[config.mk]
export PLATFORM = ihp-sg13g2
export DESIGN_NAME = mem_bridge
export DESIGN_NICKNAME = d
export VERILOG_FILES = /design/src/rtl/mem_bridge.sv
export SDC_FILE = /design/constraint.sdc
export NUM_CORES = 1
export LEC_CHECK = 0
export ABC_CLOCK_PERIOD_IN_PS = 1100
export BUFFER_PORTS_ARGS = -buffer_cell sg13g2_buf_2
export CORE_MARGIN = 17
export CORE_UTILIZATION = 25
export DETAILED_ROUTE_END_ITERATION = 12
export HOLD_SLACK_MARGIN = 0.02
export PLACE_DENSITY = 0.55
export SLEW_MARGIN = 20
export SYNTH_ARGS = -nofsm -noshare
export SYNTH_HDL_FRONTEND = slang
export SYNTH_SLANG_ARGS = --single-unit
[constraint.sdc]
create_clock -name clk -period 1.1 [get_ports clk]
set_input_delay 0.165 -clock clk [delete_from_list [all_inputs] [get_ports clk]]
set_output_delay 0.165 -clock clk [all_outputs]
set_load 0.05 [all_outputs]
[src/rtl/mem_bridge.sv]
// -----------------------------------------------------------------------------
// mem_bridge
//
// Purpose:
//   Single-outstanding bridge between two requesting masters (instruction
//   fetch and load/store) and a simple simulation memory model. Arbitrates
//   fairly between the masters, runs one memory transaction at a time, encodes
//   the store size as a byte mask, and returns size-formatted, sign/zero
//   extended read data as a one-cycle response pulse.
//
//   Transaction timing (accept in cycle T):
//     read : T   mem_rd_en/mem_rd_addr driven combinationally
//            T+1 capture and format mem_rd_data
//            T+2 response pulse
//     write: T   register address, masked data and byte mask
//            T+1 mem_we_en high, all write outputs straight from flops
//            T+2 response pulse (rdata = 0)
//
// Ports:
//   clk, rst                  clock, synchronous active-low reset
//   if_req_* / if_rsp_*       fetch request handshake / fetch response pulse
//   ls_req_* / ls_rsp_*       load/store request handshake / completion pulse
//   mem_rd_*                  memory read port (data returns the next cycle)
//   mem_we_*                  memory write port (memory writes while en high)
// -----------------------------------------------------------------------------
module mem_bridge #(
    parameter int AW = 64,
    parameter int DW = 64
) (
    input  logic          clk,
    input  logic          rst,
    input  logic          if_req_valid,
    output logic          if_req_ready,
    input  logic [AW-1:0] if_req_addr,
    output logic          if_rsp_valid,
    output logic [31:0]   if_rsp_inst,
    input  logic          ls_req_valid,
    output logic          ls_req_ready,
    input  logic          ls_req_we,
    input  logic [AW-1:0] ls_req_addr,
    input  logic [DW-1:0] ls_req_wdata,
    input  logic [1:0]    ls_req_size,
    input  logic          ls_req_signed,
    output logic          ls_rsp_valid,
    output logic [DW-1:0] ls_rsp_rdata,
    output logic          mem_rd_en,
    output logic [AW-1:0] mem_rd_addr,
    input  logic [DW-1:0] mem_rd_data,
    output logic          mem_we_en,
    output logic [AW-1:0] mem_we_addr,
    output logic [DW-1:0] mem_we_data,
    output logic [7:0]    mem_we_mask
);

    typedef enum logic [1:0] {
        ST_IDLE = 2'd0,
        ST_RD   = 2'd1,
        ST_WR   = 2'd2,
        ST_RSP  = 2'd3
    } state_t;

    localparam logic GRANT_IFU = 1'b0;
    localparam logic GRANT_LSU = 1'b1;

    // Byte-mask encoding of the access size expected by the memory model.
    function automatic logic [7:0] size_to_mask(input logic [1:0] size);
        logic [7:0] mask;
        case (size)
            2'b00:   mask = 8'h01;
            2'b01:   mask = 8'h03;
            2'b10:   mask = 8'h0F;
            2'b11:   mask = 8'hFF;
            default: mask = 8'hFF;
        endcase
        return mask;
    endfunction

    // Clear every store-data byte above the access size.
    function automatic logic [DW-1:0] trim_wdata(input logic [DW-1:0] data,
                                                 input logic [1:0]    size);
        logic [DW-1:0] keep;
        case (size)
            2'b00:   keep = {{(DW-8){1'b0}},  8'hFF};
            2'b01:   keep = {{(DW-16){1'b0}}, 16'hFFFF};
            2'b10:   keep = {{(DW-32){1'b0}}, 32'hFFFF_FFFF};
            2'b11:   keep = {DW{1'b1}};
            default: keep = {DW{1'b1}};
        endcase
        return data & keep;
    endfunction

    // Take the low size bytes of the read word and extend them to DW.
    function automatic logic [DW-1:0] extend_load(input logic [DW-1:0] data,
                                                  input logic [1:0]    size,
                                                  input logic          sgn);
        logic [DW-1:0] res;
        case (size)
            2'b00:   res = {{(DW-8){sgn & data[7]}},   data[7:0]};
            2'b01:   res = {{(DW-16){sgn & data[15]}}, data[15:0]};
            2'b10:   res = {{(DW-32){sgn & data[31]}}, data[31:0]};
            2'b11:   res = data;
            default: res = data;
        endcase
        return res;
    endfunction

    state_t        state_q,        state_d;
    logic          last_grant_q,   last_grant_d;
    logic          is_ls_q,        is_ls_d;
    logic [1:0]    size_q,         size_d;
    logic          signed_q,       signed_d;
    logic          mem_we_en_q,    mem_we_en_d;
    logic [AW-1:0] mem_we_addr_q,  mem_we_addr_d;
    logic [DW-1:0] mem_we_data_q,  mem_we_data_d;
    logic [7:0]    mem_we_mask_q,  mem_we_mask_d;
    logic          if_rsp_valid_q, if_rsp_valid_d;
    logic [31:0]   if_rsp_inst_q,  if_rsp_inst_d;
    logic          ls_rsp_valid_q, ls_rsp_valid_d;
    logic [DW-1:0] ls_rsp_rdata_q, ls_rsp_rdata_d;

    logic          grant_ls_s;
    logic          grant_if_s;

    // Fair arbitration: on a tie the port that did not win last time goes.
    // Gated with rst so nothing is accepted while reset is being applied.
    always_comb begin
        grant_ls_s = rst & ls_req_valid &
                     (~if_req_valid | (last_grant_q == GRANT_IFU));
        grant_if_s = rst & if_req_valid & ~grant_ls_s;
    end

    // Next-state, handshake and memory-port decode.
    always_comb begin
        state_d        = state_q;
        last_grant_d   = last_grant_q;
        is_ls_d        = is_ls_q;
        size_d         = size_q;
        signed_d       = signed_q;
        mem_we_en_d    = 1'b0;
        mem_we_addr_d  = {AW{1'b0}};
        mem_we_data_d  = {DW{1'b0}};
        mem_we_mask_d  = 8'h00;
        if_rsp_valid_d = 1'b0;
        if_rsp_inst_d  = 32'h0000_0000;
        ls_rsp_valid_d = 1'b0;
        ls_rsp_rdata_d = {DW{1'b0}};
        if_req_ready   = 1'b0;
        ls_req_ready   = 1'b0;
        mem_rd_en      = 1'b0;
        mem_rd_addr    = {AW{1'b0}};

        case (state_q)
            ST_IDLE: begin
                if (grant_ls_s) begin
                    ls_req_ready = 1'b1;
                    last_grant_d = GRANT_LSU;
                    is_ls_d      = 1'b1;
                    size_d       = ls_req_size;
                    signed_d     = ls_req_signed;
                    if (ls_req_we) begin
                        mem_we_en_d   = 1'b1;
                        mem_we_addr_d = ls_req_addr;
                        mem_we_data_d = trim_wdata(ls_req_wdata, ls_req_size);
                        mem_we_mask_d = size_to_mask(ls_req_size);
                        state_d       = ST_WR;
                    end else begin
                        mem_rd_en   = 1'b1;
                        mem_rd_addr = ls_req_addr;
                        state_d     = ST_RD;
                    end
                end else if (grant_if_s) begin
                    if_req_ready = 1'b1;
                    last_grant_d = GRANT_IFU;
                    is_ls_d      = 1'b0;
                    size_d       = 2'b10;
                    signed_d     = 1'b0;
                    mem_rd_en    = 1'b1;
                    mem_rd_addr  = if_req_addr;
                    state_d      = ST_RD;
                end else begin
                    state_d = ST_IDLE;
                end
            end
            ST_RD: begin
                if (is_ls_q) begin
                    ls_rsp_valid_d = 1'b1;
                    ls_rsp_rdata_d = extend_load(mem_rd_data, size_q, signed_q);
                end else begin
                    if_rsp_valid_d = 1'b1;
                    if_rsp_inst_d  = mem_rd_data[31:0];
                end
                state_d = ST_RSP;
            end
            ST_WR: begin
                // Store completion carries no data.
                ls_rsp_valid_d = 1'b1;
                state_d        = ST_RSP;
            end
            ST_RSP: begin
                state_d = ST_IDLE;
            end
            default: begin
                state_d = ST_IDLE;
            end
        endcase
    end

    // State and output registers with synchronous active-low reset.
    always_ff @(posedge clk) begin
        if (!rst) begin
            state_q        <= ST_IDLE;
            last_grant_q   <= GRANT_IFU;
            is_ls_q        <= 1'b0;
            size_q         <= 2'b00;
            signed_q       <= 1'b0;
            mem_we_en_q    <= 1'b0;
            mem_we_addr_q  <= {AW{1'b0}};
            mem_we_data_q  <= {DW{1'b0}};
            mem_we_mask_q  <= 8'h00;
            if_rsp_valid_q <= 1'b0;
            if_rsp_inst_q  <= 32'h0000_0000;
            ls_rsp_valid_q <= 1'b0;
            ls_rsp_rdata_q <= {DW{1'b0}};
        end else begin
            state_q        <= state_d;
            last_grant_q   <= last_grant_d;
            is_ls_q        <= is_ls_d;
            size_q         <= size_d;
            signed_q       <= signed_d;
            mem_we_en_q    <= mem_we_en_d;
            mem_we_addr_q  <= mem_we_addr_d;
            mem_we_data_q  <= mem_we_data_d;
            mem_we_mask_q  <= mem_we_mask_d;
            if_rsp_valid_q <= if_rsp_valid_d;
            if_rsp_inst_q  <= if_rsp_inst_d;
            ls_rsp_valid_q <= ls_rsp_valid_d;
            ls_rsp_rdata_q <= ls_rsp_rdata_d;
        end
    end

    assign mem_we_en    = mem_we_en_q;
    assign mem_we_addr  = mem_we_addr_q;
    assign mem_we_data  = mem_we_data_q;
    assign mem_we_mask  = mem_we_mask_q;
    assign if_rsp_valid = if_rsp_valid_q;
    assign if_rsp_inst  = if_rsp_inst_q;
    assign ls_rsp_valid = ls_rsp_valid_q;
    assign ls_rsp_rdata = ls_rsp_rdata_q;

endmodule

==> metrics.md, run 1 <==
| Metric | Value |
|---|---|
| Outcome | `finished, violations left` |
| Failing checks | `setup timing` |
| Ys Warns | `1` |
| CP max FO | `8` |
| # diodes | `0` |
| Layout cell share with drive strength beyond 1 | `0.4028` |
| Total Routing Usage GR | `0.08046` |
| Worst Skew | `0.01013 ns` |
| PnR worst setup slack | `-0.4473 ns` |
| Worst Max-Slew Pin Slew | `0.1798 ns` |
| Port bufs | `565` |
| Compound-gate portion of the synthesized area | `0.07463` |
| H-tree depth | `3` |
| Syn-to-layout area delta | `77.49%` |
| Drt via density | `4.651` |
| Final setup violation count | `124` |
| Minimum clock period after layout | `1.547 ns` |
| RSZ-0062 raised after global routing | `yes` |
| Cells after Synth | `831` |
| Worst hold-check path type | `in2reg` |
| Slew headroom | `0.9283` |
| Startpoint types | `flop` |
| Main combinational cell family by area after synthesis | `simple AND/OR/NAND/NOR gates` |
| R2R setup slack | `-0.12 ns` |
| Placer Congestion | `0.6170` |
| CTS tree | `done` |
| Dpl hpwl | `43760 microns` |
| Io pins | `566` |
| Sequential-to-total area share from yosys stat | `0.6992` |
| Clk Latency, worst-skew pair | `0.29 ns` |
| Core Box Area | `65160 sq um` |
| Flops & latches, synth | `237` |
| Largest net degree at the start of global routing | `9` |
| Worst EP required | `0.94 ns` |
| CTS sink count | `237` |
| Post-route clock period utilization | `1.407` |
| Crit path arrival time | `1.38 ns` |
| Setup total negative slack | `-32.19 ns` |
| Drt total wl | `54730 microns` |
| # Taps | `0` |
| Max Clk Rate | `646.3 MHz` |
| HP Start | `ls_req_signed` |
| Crit path kind | `reg2out` |
| Distinct cells, synth | `26` |
| Die area | `85100 sq um` |
| Worst path cell trace | `nor2_2 -> nand4_1 -> buf_4 -> inv_8 -> nand2_2 -> buf_4 -> buf_8 -> buf_4 -> o21ai_1 -> buf_4` |
| R2r startpoint | `state_q[1]$_SDFF_PN0_` |
| Pwr/cell area | `734.5 nW/um^2` |
| Worst-case clock buffer depth | `3` |
| CTS clk-pin slew, worst paths | `0.03 ns` |
| Synthesized area per cell | `19.98 sq um` |
| Fin. Hold Viols | `0` |
| Worst path slowest cell | `dfrbpq_1` |
| PnR Total Power | `21.65 mW` |
| Max Slew Vio Count | `0` |
| Fin area | `29470 sq um` |
| Initial Util | `0.2548` |
| Net count, final | `2130` |
| CP Capture Type | `output port` |
| Root Driver | `buf_8` |
| Peak supply drop | `8.866 mV` |
| Clock buffers created by TritonCTS | `39` |
| CP startpoint | `state_q[1]$_SDFF_PN0_` |
| Post-DR wirelength/cell | `29.31 microns` |
| Num rows | `67` |
| Util after Layout | `0.4523` |
| Initial antenna violation count | `0` |
| Die Y | `291.7 microns` |
| Vias in the first global route | `9375` |
| Grt ovf | `0` |
| Die width | `291.7 microns` |
| Routed Antenna Nets | `0` |
| Post-Syn Area | `16610 sq um` |
| Xor/xnor share of the synthesized area | `0` |
| Placed cell areas | `24390 sq um` |
| Crit-path leading delay family | `buffers and inverters` |
| Detailed Route Iter0 Violations | `389` |
| # DRC | `0` |
| Worst Path Buf+Inv | `6` |
| Via count | `8683` |
| Max Cap Viol | `0` |
| Leakage | `2489 nW` |
| Max-fanout violation count | `0` |
| First-pass GRT wire length | `76420 microns` |
| Cell mode on critical path | `buf_4` |
| First-pass iteration count of the detailed router | `4` |
| Crit path largest cell delay | `0.18 ns` |
| Mux cell area share after synthesis | `0.002185` |
| Simple-gate portion of the synthesized area | `0.1641` |
-- sequential cells by signal, indices dropped and copies added (netlist names) --
register      count
ls_rsp_rdata     64
mem_we_addr      64
mem_we_data      64
if_rsp_inst      32
mem_we_mask       4
size_q            2
state_q           2
if_rsp_valid      1
is_ls_q           1
ls_rsp_valid      1
mem_we_en         1
signed_q          1
-- final timing paths --
path / to / cells past startpoint
worst max-delay path: mem_rd_addr[2] / 10
worst max register to register: mem_we_data[45]$_SDFF_PN0_ / 10
worst min-delay path: signed_q$_SDFFE_PN0P_ / 3
worst min register to register: signed_q$_SDFFE_PN0P_ / 2
-- cell type report --
| type | count | area [sq um] |
|---|---|---|
| inverters | 69 | 388.3 |
| fillers | 3807 | 35690 |
| flip-flops and latches | 237 | 11610 |
| multi-input cells | 459 | 4226 |
| repair buffers | 823 | 9838 |
| clock buffers | 42 | 1687 |
| tie cells | 237 | 1720 |
-- cells in the final DEF (no fill, tap or decap), types with 5 or more instances in the layout --
| cell | Yosys | final |
|---|---|---|
| dfrbpq_1 | 237 | 235 |
| buf_1 | 42 | 47 |
| inv_1 | 68 | 68 |
| nor3_2 | 2 | 15 |
| nand4_1 | 5 | 5 |
| nand2_2 | 1 | 8 |
| dlygate4sd3_1 | 0 | 115 |
| o21ai_1 | 75 | 75 |
| buf_16 | 0 | 50 |
| nor3_1 | 64 | 51 |
| a21oi_2 | 0 | 16 |
| and2_1 | 105 | 105 |
| buf_8 | 4 | 46 |
| nand2_1 | 120 | 113 |
| a21oi_1 | 60 | 44 |
| tiehi | 1 | 237 |
| nor2_1 | 7 | 5 |
| buf_2 | 12 | 525 |
| buf_4 | 7 | 82 |
-- kinds of logic after synthesis --
family,after synthesis
compound gates,136
other cells,1
simple gates,321
mux,2
flops,237
buf+inv,134
-- worst min-delay path: stages --
cell	delay [ns]
buf_2	0.06
nand4_1	0.04
o21ai_1	0.04
-- metal layers --
layer   track usage  wire (microns)
Metal5            0               2
Metal4    0.0003512             690
Metal3       0.1419           26360
Metal2       0.1832           27670
-- per-stage QoR --
stage                     setup WS (ns)  std cells  hold slack [ns]
after floorplan                 -0.2932       1067           0.2515
after global placement          -0.2572       1696           0.3154
after detailed placement        -0.2640       1698           0.3163
after CTS                       -0.5085       1848          0.02013
after global routing            -0.5964       1867          0.01870
final                           -0.4473       1867          0.05140
-- what timing repair did --
item	CTS	global route
gates resized for setup	103	91
endpoints found under the setup margin	209	278
endpoints found under the hold margin	110	13
hold buffers	102	13
setup buffers	6	7
pin swaps	45	15
-- synth_stat cells (all sizes together) --
cell type	n	area [sq um]
mux2	2	36.29
and2	105	952.6
nand2b	3	27.22
buf	65	609.6
nand2	121	881.8
a21oi	60	544.3
and4	2	29.03
nor2b	5	45.36
nand4	5	54.43
nor2	9	72.58
dfrbpq	237	11610
or2	1	9.072
and3	1	12.70
nand3	3	27.22
tiehi	1	7.258
o21ai	75	680.4
inv	69	377.4
nor3	66	613.3
a221oi	1	14.52
-- where the power goes --
part,switching (mW),internal [mW],total (mW)
clock,2.55,4.88,7.43
combinational,1.21,1.06,2.27
sequential,0.0374,11.9,11.9
total,3.80,17.9,21.6
Power figures use the tool's default switching activity.
==> run 2, diff against run 1 <==
--- a/config.mk
+++ b/config.mk
@@ -5,6 +5,7 @@
 export SDC_FILE = /design/constraint.sdc
 export NUM_CORES = 1
 export LEC_CHECK = 0
+export ABC_AREA = 1
 export ABC_CLOCK_PERIOD_IN_PS = 1100
 export BUFFER_PORTS_ARGS = -buffer_cell sg13g2_buf_2
 export CORE_MARGIN = 17
==> run 2 against run 1 <==
Compared with the run above:
- the run still ends with setup timing unresolved
- clock skew down 0.0048 ns
- clock-buffer cell count unchanged
- sequential power about the same
- register-to-register slack worse by 0.13 ns
- critical path depth unchanged
- flip-flop and latch count unchanged
- fmax down 3.5%
- synthesized area up 0.96%
- wire length up 1.4%
- total power up 5.1%
- non-clock buffer count down 9
==> metrics.md, run 2 <==
| Metric | Value |
|---|---|
| Outcome | `finished, violations left (unchanged)` |
| Failing checks | `setup timing (unchanged)` |
| Worst-case clock buffer depth | `3 (unchanged)` |
| Syn-to-layout area delta | `79.58% (was 77.49%)` |
| Final setup violation count | `231 (was 124)` |
| Total Routing Usage GR | `0.08026 (was 0.08046)` |
| GR Layer Usage Metal3 | `0.1407 (was 0.1419)` |
| Drt via density | `4.556 (was 4.651)` |
| Metal3 wire length | `26410 microns (was 26360 microns)` |
| Layout cell share with drive strength beyond 1 | `0.4470 (was 0.4028)` |
| Placer Congestion | `0.6523 (was 0.6170)` |
| Metal4 Routed Length | `1535 microns (was 690 microns)` |
| Largest net degree at the start of global routing | `9 (unchanged)` |
| Minimum clock period after layout | `1.603 ns (was 1.547 ns)` |
| Pwr/cell area | `756.0 nW/um^2 (was 734.5 nW/um^2)` |
| Num rows | `68 (was 67)` |
| Port bufs | `565 (unchanged)` |
| Fin. Hold Viols | `0 (unchanged)` |
| Ys Warns | `1 (unchanged)` |
| Die width | `293.0 microns (was 291.7 microns)` |
| Initial antenna violation count | `0 (unchanged)` |
| Layout Cells excl Fill | `1906 (was 1867)` |
| Reg2reg end | `mem_we_data[1]$_SDFF_PN0_ (was mem_we_data[45]$_SDFF_PN0_)` |
| Io pins | `566 (unchanged)` |
| Synthesized area per cell | `19.25 sq um (was 19.98 sq um)` |
| Initial Util | `0.2526 (was 0.2548)` |
| Util after Layout | `0.4536 (was 0.4523)` |
| Vias in the first global route | `9502 (was 9375)` |
| Post-DR wirelength/cell | `29.11 microns (was 29.31 microns)` |
| R2R setup slack | `-0.25 ns (was -0.12 ns)` |
| Metal2 Wirelength | `27550 microns (was 27670 microns)` |
| Max Clk Rate | `623.9 MHz (was 646.3 MHz)` |
| Clock buffers created by TritonCTS | `39 (unchanged)` |
| Metal4 global-route usage | `0.002888 (was 0.0003512)` |
| Drt total wl | `55490 microns (was 54730 microns)` |
| Worst Skew | `0.005330 ns (was 0.01013 ns)` |
| Placed cell areas | `24570 sq um (was 24390 sq um)` |
| Root Driver | `buf_8 (unchanged)` |
| Grt ovf | `0 (unchanged)` |
| Max Cap Viol | `0 (unchanged)` |
| Routed Antenna Nets | `0 (unchanged)` |
| First-pass iteration count of the detailed router | `5 (was 4)` |
| CTS clk-pin slew, worst paths | `0.03 ns (about the same)` |
| Startpoint types | `flop (unchanged)` |
| Slew headroom | `0.8985 (was 0.9283)` |
| Distinct cells, synth | `20 (was 26)` |
| Net count, final | `2169 (was 2130)` |
| Largest area contributor in the netlist | `dfrbpq_1 (unchanged)` |
| PnR worst setup slack | `-0.5028 ns (was -0.4473 ns)` |
| PnR Total Power | `22.76 mW (was 21.65 mW)` |
| CP max FO | `6 (was 8)` |
| CP Capture Type | `output port (unchanged)` |
| # DRC | `0 (unchanged)` |
| Max-fanout violation count | `0 (unchanged)` |
| RSZ-0062 raised after global routing | `yes (unchanged)` |
| Via count | `8684 (was 8683)` |
| H-tree depth | `3 (unchanged)` |
| First-pass GRT wire length | `76410 microns (was 76420 microns)` |
| R2r startpoint | `state_q[1]$_SDFF_PN0_ (unchanged)` |
| R2R depth | `13 (was 10)` |
| Crit path kind | `reg2out (unchanged)` |
| Worst hold-check path type | `in2reg (unchanged)` |
| Flops & latches, synth | `237 (unchanged)` |
| Worst Max-Slew Pin Slew | `0.2545 ns (was 0.1798 ns)` |
| GRT busiest layer | `Metal2 (unchanged)` |
| Crit path to | `mem_rd_addr[20] (was mem_rd_addr[2])` |
| Cells after Synth | `871 (was 831)` |
| # diodes | `0 (unchanged)` |
| Placed Cells | `1735 (was 1698)` |
| Fin area | `30110 sq um (was 29470 sq um)` |
| Main flop type after synthesis | `dfrbpq_1 (unchanged)` |
| Crit path arrival time | `1.44 ns (was 1.38 ns)` |
| # Taps | `0 (unchanged)` |
| CP startpoint | `state_q[1]$_SDFF_PN0_ (unchanged)` |
| Top-count cell post-synth | `dfrbpq_1 (unchanged)` |
| Area contributors post-synth | `dfrbpq_1 69%, nor2b_1 6.2%, nor2_1 5.3% (was dfrbpq_1 70%, and2_1 5.7%, nand2_1 5.2%)` |
| Most frequent cells in the layout | `516 x buf_2, 237 x tiehi, 234 x dfrbpq_1 (was 525 x buf_2, 237 x tiehi, 235 x dfrbpq_1)` |
| CTS tree | `done (unchanged)` |
| Commonest non-fill, non-tap cell in the layout | `buf_2 (unchanged)` |
| Worst EP required | `0.94 ns (about the same)` |
| Top cell type's share of synthesized area | `0.6925 (was 0.6992)` |
| Dpl hpwl | `45270 microns (was 43760 microns)` |
| Commonest cells in the netlist | `237 x dfrbpq_1, 123 x nor2_1, 114 x nor2b_1, 100 x nand2_1, 87 x inv_1 (was 237 x dfrbpq_1, 120 x nand2_1, 105 x and2_1, 75 x o21ai_1, 68 x inv_1)` |
| Sequential-to-total area share from yosys stat | `0.6925 (was 0.6992)` |
| Metal2 Usage GRT | `0.1811 (was 0.1832)` |
| Core Box Area | `66380 sq um (was 65160 sq um)` |
| Peak supply drop | `16.22 mV (was 8.866 mV)` |
| Die area | `85830 sq um (was 85100 sq um)` |
| Leakage | `2540 nW (was 2489 nW)` |
| Detailed Route Iter0 Violations | `368 (was 389)` |
| CTS sink count | `237 (unchanged)` |
| Clk Latency, worst-skew pair | `0.29 ns (about the same)` |
| Max Slew Vio Count | `0 (unchanged)` |
| Post-route clock period utilization | `1.457 (was 1.407)` |
| Die Y | `293.0 microns (was 291.7 microns)` |
| Post-Syn Area | `16770 sq um (was 16610 sq um)` |
-- run 2: changes by cell type in the layout (fill, tap and decap cells not counted), sizes merged, moves of 9 or more --
cell / before / now
nor2: 9 / 126
and2: 105 / 0
dlygate4sd3: 115 / 87
nor3: 66 / 34
nor2b: 5 / 123
buf: 750 / 769
o21ai: 75 / 66
inv: 69 / 88
a21oi: 60 / 27
nand2: 121 / 102
-- run 2: worst min path at each step --
stage                startpoint                         end  cells after the start
2_1_floorplan  ls_req_wdata[55]  mem_we_data[55]$_SDFF_PN0_                      1
6_report         mem_rd_data[3]   if_rsp_inst[3]$_SDFF_PP0_                      3
3_5_place_dp   ls_req_wdata[62]  mem_we_data[62]$_SDFF_PN0_                      2
4_1_cts         ls_req_addr[24]  mem_we_addr[24]$_SDFF_PN0_                      3
5_1_grt         ls_req_addr[55]  mem_we_addr[55]$_SDFF_PN0_                      3
3_3_place_gp   ls_req_wdata[32]  mem_we_data[32]$_SDFF_PN0_                      2
-- run 2: per-stage QoR --
step	setup WS [ns]	TNS, ns	hold slack [ns]
after floorplan	-0.1926	-10.93	0.2550
after global placement	-0.2097	-26.27	0.3184
after detailed placement	-0.2745	-32.57	0.3196
after CTS	-0.4662	-64.98	0.02009
after global routing	-0.6528	-89.20	0.02059
final	-0.5028	-57.66	0.03948
-- run 2: critical path, cell delays in order, from the launching register on --
cell and delay [ns]:
dfrbpq_2 0.18, nor2_2 0.08, buf_1 0.09, nand3_1 0.12, nor2_2 0.10, buf_8 0.11
buf_1 0.09, buf_2 0.09, nand2_1 0.06, o21ai_1 0.06, buf_4 0.17
-- run 2: where the power goes --
part | switching [mW] | internal, mW | total (mW)
Sequential | 0.0618 | 12.0 | 12.1
Combinational | 1.74 | 1.50 | 3.23
Clock | 2.56 | 4.88 | 7.44
-- run 2: logic make-up after synthesis --
| family | after synthesis | share of synthesized area |
|---|---|---|
| AOI/OAI and AO/OA | 93 | 0.05032 |
| buffers and inverters | 145 | 0.06418 |
| DFF | 237 | 0.6925 |
| other | 1 | 0.0004329 |
| and+or+nand+nor | 395 | 0.1925 |
-- run 2: per-layer routing --
layer	part of all wire	vias up
Metal5	0	-
Metal4	0.028	0
Metal3	0.48	152
Metal1	-	4712
Metal2	0.50	3820
-- run 2: what timing repair did --
item	4_1_cts	5_1_grt
gates resized for setup	136	188
setup endpoints to repair	183	300
pin swaps	16	16
hold endpoints to repair	77	11
hold buffers	76	11
setup buffers	71	24
-- run 2: area by class of cell --
type	instances	area, sq um
fillers	3878	36270
flip-flops and latches	237	11620
multi-input cells	488	4521
repair buffers	814	10010
tie cells	237	1720
inverters	88	547.9
clock buffers	42	1687
